--- config.mk ---
export PLATFORM = ihp-sg13g2
export DESIGN_NAME = reg_file_scoreboard
export DESIGN_NICKNAME = d
export VERILOG_FILES = /design/src/rtl/reg_file_scoreboard.sv
export SDC_FILE = /design/constraint.sdc
export NUM_CORES = 2
export LEC_CHECK = 0
export BUFFER_PORTS_ARGS = -buffer_cell sg13g2_buf_4
export CAP_MARGIN = 20
export CORE_ASPECT_RATIO = 0.75
export CORE_MARGIN = 20
export CORE_UTILIZATION = 60
export CTS_BUF_LIST = sg13g2_buf_8 sg13g2_buf_16
export DETAILED_ROUTE_END_ITERATION = 10
export PLACE_DENSITY_LB_ADDON = 0.12
export RECOVER_POWER = 50
export SLEW_MARGIN = 15
export SYNTH_ARGS = -nofsm -noshare
export SYNTH_HDL_FRONTEND = slang
export SYNTH_SLANG_ARGS = --single-unit
export TNS_END_PERCENT = 5
--- constraint.sdc ---
create_clock -name clk -period 1.75 [get_ports clk]
set_input_delay 0.175 -clock clk [delete_from_list [all_inputs] [get_ports clk]]
set_output_delay 0.175 -clock clk [all_outputs]
set_load 0.03 [all_outputs]
--- src/rtl/reg_file_scoreboard.sv ---
// Register file with a per-register pending (scoreboard) bit and a pending-register counter.
// Latency: reads and busy flags are combinational; writes, pending bits and PendingCount update on the next rising clk.
// Backpressure: none; every write and issue is accepted on the edge it is presented.
//
// Ports:
//   clk, rst                        single clock, synchronous active-high reset
//   RegWrite/WriteRegister/WriteData  write port; a write also retires the register's pending producer
//   ReadRegister1/2 -> ReadData1/2  combinational read ports (optional same-cycle write bypass)
//   IssueValid/IssueRegister        marks a destination register as having an outstanding producer
//   Busy1/Busy2                     read register still waits on a producer
//   PendingCount                    registered popcount of the pending bits
module reg_file_scoreboard #(
    parameter int DATA_W   = 32,
    parameter int ADDR_W   = 5,
    parameter int ZERO_REG = 1,
    parameter int BYPASS   = 1
) (
    input  logic              clk,
    input  logic              rst,
    input  logic              RegWrite,
    input  logic [ADDR_W-1:0] WriteRegister,
    input  logic [DATA_W-1:0] WriteData,
    input  logic [ADDR_W-1:0] ReadRegister1,
    input  logic [ADDR_W-1:0] ReadRegister2,
    output logic [DATA_W-1:0] ReadData1,
    output logic [DATA_W-1:0] ReadData2,
    input  logic              IssueValid,
    input  logic [ADDR_W-1:0] IssueRegister,
    output logic              Busy1,
    output logic              Busy2,
    output logic [ADDR_W:0]   PendingCount
);

    localparam int DEPTH = 1 << ADDR_W;

    logic [DATA_W-1:0] regs_q [DEPTH];
    logic [DATA_W-1:0] regs_d [DEPTH];
    logic [DEPTH-1:0]  pending_q, pending_d;
    logic [ADDR_W:0]   count_q, count_d;

    logic wr_ok;
    logic iss_ok;
    logic inc;
    logic dec;
    logic hit1, hit2;

    // Next-state for the array, pending bits and counter.
    always_comb begin
        wr_ok     = RegWrite && !((ZERO_REG != 0) && (WriteRegister == '0));
        iss_ok    = IssueValid && !((ZERO_REG != 0) && (IssueRegister == '0));
        regs_d    = regs_q;
        pending_d = pending_q;

        if (wr_ok) begin
            regs_d[WriteRegister]    = WriteData;
            pending_d[WriteRegister] = 1'b0;
        end
        // Applied after the clear so a new producer supersedes the retiring one.
        if (iss_ok) begin
            pending_d[IssueRegister] = 1'b1;
        end

        // Counter tracks the popcount incrementally: a set only counts if the bit was
        // clear, a clear only counts if the bit was set and is not re-set on this edge.
        inc     = iss_ok && !pending_q[IssueRegister];
        dec     = wr_ok && pending_q[WriteRegister]
                  && !(iss_ok && (IssueRegister == WriteRegister));
        count_d = count_q + (ADDR_W+1)'(inc) - (ADDR_W+1)'(dec);
    end

    always_ff @(posedge clk) begin
        if (rst) begin
            for (int i = 0; i < DEPTH; i++) begin
                regs_q[i] <= '0;
            end
            pending_q <= '0;
            count_q   <= '0;
        end else begin
            for (int i = 0; i < DEPTH; i++) begin
                regs_q[i] <= regs_d[i];
            end
            pending_q <= pending_d;
            count_q   <= count_d;
        end
    end

    // Read ports: hard zero register first, then the bypass, then array contents.
    always_comb begin
        hit1 = (BYPASS != 0) && wr_ok && (WriteRegister == ReadRegister1);
        hit2 = (BYPASS != 0) && wr_ok && (WriteRegister == ReadRegister2);

        if ((ZERO_REG != 0) && (ReadRegister1 == '0)) begin
            ReadData1 = '0;
        end else if (hit1) begin
            ReadData1 = WriteData;
        end else begin
            ReadData1 = regs_q[ReadRegister1];
        end

        if ((ZERO_REG != 0) && (ReadRegister2 == '0)) begin
            ReadData2 = '0;
        end else if (hit2) begin
            ReadData2 = WriteData;
        end else begin
            ReadData2 = regs_q[ReadRegister2];
        end

        // A write in flight this cycle satisfies the consumer when bypassing.
        // Register 0 never has its pending bit set when it is hard-wired.
        Busy1 = pending_q[ReadRegister1]
                && !((BYPASS != 0) && RegWrite && (WriteRegister == ReadRegister1));
        Busy2 = pending_q[ReadRegister2]
                && !((BYPASS != 0) && RegWrite && (WriteRegister == ReadRegister2));
    end

    assign PendingCount = count_q;

endmodule

==> metrics.md <==
| Metric | Value |
|---|---|
| Worst path top cell family by delay | buffers and inverters |
| Share of cells above drive strength 1 | between 10% and 20% |
| Synth Area per Inst | approximately 18 µm² |
| Cell Chain, Critical Path | buf_1, xor2_1, nor4_1, and3_1, nor2b_1, buf_4, buf_8, nand2_1, o21ai_1, buf_4, buf_8 |
| Maxcap violations | 0 |
| Power Density | about 440 mW/mm² |
| Max Buffers Root-to-Sink | 4 |
| Clock Power Share | between 30 and 40% |
| TritonCTS clock tree | built |
| Area of the mapped netlist | approximately 0.11 mm² |
| Die Ht | 415 µm |
| Max_slew headroom | about 72% |
| Worst Path Required | approximately 1600 ps |
| Remaining antenna violation count | 0 |
| Multi-input logic area | around 0.054 mm² |
| YS warnings | 1 |
| Chip Width | between 500 and 600 µm |
| Crit start category | input port |
| Tap cells | 0 |
| Vias per inst | around 7.1 |
| GR Util All Layers | between 15 and 20% |
| RD Place Congestion | approximately 0.56 |
| Top cell type's share of synthesized area | approximately 45% |
| Initial Utilization | 60.8% |
| Final WL | around 340000 µm |
| CTS clk-pin slew, worst paths | around 20 ps |
| Min Tclk post-route | roughly 2000 ps |
| Crit path arrival time | between 1500 and 2000 ps |
| Diode count | 0 |
| Sw frac | 17.4% |
| Global-route wire length before repair | 480000 µm |
| Critical-path maximum fanout | 7 |
| Total core area | 0.185 mm² |
| Commonest non-fill, non-tap cell in the layout | nand2_1 |
| Worst Path Class, Setup | in -> out |
| Failing checks | max-fanout violations, negative setup slack |
| H-tree depth | 5 |
| Slew Viols, Final | 0 |
| Worst Max-Slew Pin Slew | slightly below 700 ps |
| WL Metal3 | 155000 µm |
| Fin crit share | 114% |
| Internal power | approximately 50000 µW |
| Worst path slowest cell | buf_1 |
| Initial antenna violation count | 1 |
| Worst path bufs/invs | 5 |
| DR vias | 57.5k |
| Register area share after synthesis | 44.8% |
| Clock Latency Late Sink | roughly 420 ps |
| Critical path's largest stage delay | about 260 ps |
| Most frequent cells in the layout | nand2_1, a21oi_1, tiehi, dfrbpq_1, buf_1 |
| Util after Layout | 74.4% |
| Net Sw Power | around 10000 µW |
| Status | complete, but fails checks |
| Full die area | between 0.2 and 0.25 mm² |
| First-iteration detailed-routing DRC count | about 5.6k |
| CTS Sinks | approximately 1k |
| Sequential Power Share | between 50% and 60% |
| Max-fanout violation count | 1 |
| Total CTS buffers | around 180 |
| GRT overflow | 0 |
| Clock tree root buffer cell | buf_16 |
| Area Overhead vs Synth | 22.4% |
| Worst setup margin | -242 ps |
| Post-Synthesis Cells | around 6.3k |
| Pin count of the biggest net entering global routing | 17 |
| Top post-synthesis cells by area | dfrbpq_1, mux4_1, nand2_1, a21oi_1, buf_4 |
| Leak | 3.89 µW |
| Dpl hpwl | around 260000 µm |
| Vias in the first global route | ~54k |
| Metal2 Usage GRT | a little over two fifths |
| Boundary pin count | ~130 |
| CP endpoint kind | primary output |
| Pre-CTS WS | -526 ps |
| Num rows | 98 |
| FMAX | 502 MHz |
| Post-synthesis cell type count | 36 |
| Avg WL per Cell | roughly 43 µm |
| Metal3 Track Usage GR | a little under a third |
| Hold Path Class | in -> reg |
| DRT Metal2 WL | 150000 µm |
| Comb pwr share | around 8.3% |
| #FFs+latches synth | 1029 |
| Metal4 Resource Use GR | 2.69% |
| Final hold vios | 0 |
| Sequential Area | a little over 0.05 mm² |
| First-pass DRT Iterations | 5 |
| Most used routing layer | Metal2 |
| Filler cells | 7766 |
| DRC errors left | 0 |
| Metal4 wire length | 37600 µm |
| RSZ-0062 raised after global routing | true |
| Area leader, netlist | dfrbpq_1 |
| Peak supply drop | between 0.01 and 0.015 V |
| IO Port Bufs | about 130 |
| Final setup vio count | 284 |
| # nets final | between 8k and 9k |
| Worst Skew | 2.84 ps |
==> layer usage <==
layer	part of all wire [%]	vias to the layer above
Metal1	-	25800
Metal2	43	27600
Metal3	45	4031
Metal4	11	145
Metal5	0.70	-
==> worst paths after layout <==
path / end / depth (start not counted) / slack, ps / start
worst max register to register: PendingCount[4] / 8 / 130 / pending_q[9]
worst min-delay path: regs_q[382] / 4 / 110 / WriteData[30]
worst min register to register: regs_q[847] / 2 / 310 / regs_q[847]
worst max-delay path: ReadData1[22] / 11 / -240 / WriteRegister[0]
==> Yosys cell counts <==
| cell | number |
|---|---|
| nor3_1 | 13 |
| nor3_2 | 1 |
| nor4_1 | 17 |
| and2_1 | 19 |
| or2_1 | 8 |
| and4_1 | 3 |
| buf_8 | 17 |
| dfrbpq_1 | 1029 |
| nand2_1 | 2094 |
| buf_1 | 337 |
| nand2_2 | 1 |
| nand2b_1 | 67 |
| tiehi | 1 |
| mux2_1 | 129 |
| and3_1 | 4 |
| buf_4 | 173 |
| nor4_2 | 1 |
| xnor2_1 | 3 |
| a21o_1 | 4 |
| buf_2 | 253 |
| inv_2 | 3 |
| a21oi_1 | 1066 |
| nor2_1 | 124 |
| buf_16 | 3 |
| inv_1 | 42 |
| nand3b_1 | 8 |
| a221oi_1 | 39 |
| nand4_1 | 7 |
| nor2_2 | 1 |
| xor2_1 | 12 |
| or4_1 | 4 |
| nor2b_1 | 46 |
| mux4_1 | 560 |
| nand3_1 | 9 |
| a22oi_1 | 73 |
| o21ai_1 | 92 |
==> power groups by stage <==
stage / Sequential, µW / Combinational (µW) / Clock (µW)
after floorplan: 32400 / 3170 / 0
after global placement: 32500 / 4760 / 0
after detailed placement: 32500 / 4800 / 0
after CTS: 32200 / 4880 / 22500
after global routing: 32200 / 5200 / 23300
final: 32200 / 5000 / 22700
==> worst reg2reg max path, stage by stage, from the launching register on <==
cell	delay [ps]
dfrbpq_1	260
nand2b_1	110
o21ai_1	100
a221oi_1	240
a221oi_1	170
nor2_2	210
buf_1	160
a21o_1	130
nand4_1	100
==> state kept, by name, summed over array words and instances (netlist names) <==
name / count
PendingCount: 6
pending_q: 31
regs_q: 992
==> cell families (layout without fill, tap and decap cells) <==
family                 after synthesis  in the layout  share of synthesized area [%]
flip-flops                        1029           1029                           44.8
AO/OA/AOI/OAI                     1274           1274                           10.6
buffers and inverters              828           1637                           7.15
multiplexers                       689            689                           21.1
other                                1           1029                        0.00646
XOR/XNOR                            15             15                          0.194
AND/OR/NAND/NOR                   2427           2427                           16.1
==> cell type report <==
cell class / instances / share of cell area, %
Timing Repair Buffer: 1412 / 12.4
Clock buffer: 180 / 5.92
Tie cell: 1029 / 5.43
Multi-Input combinational cell: 4405 / 39.3
Inverter: 45 / 0.182
Sequential cell: 1029 / 36.7
==> stage by stage <==
stage	instances	total power, µW	cell area, µm²	setup TNS (ps)	hold WS, ps
finish	8100	59900	138000	-22220	109
global route	8100	60800	138000	-24480	20.1
CTS	8100	59500	139000	-7150	0.327
detailed placement	7890	37300	130000	-10230	299
global placement	7889	37200	130000	-9080	294
floorplan	7291	35600	120000	0	285
==> timing repair <==
action	4_1_cts	5_1_grt
pin swaps	9	18
endpoints found under the hold margin	93	0
cloned	0	0
endpoints found under the setup margin	64	66
setup buffers	1	0
resized for setup	62	51
hold buffers	29	0
Note: power is estimated with default switching activity, not from simulation.
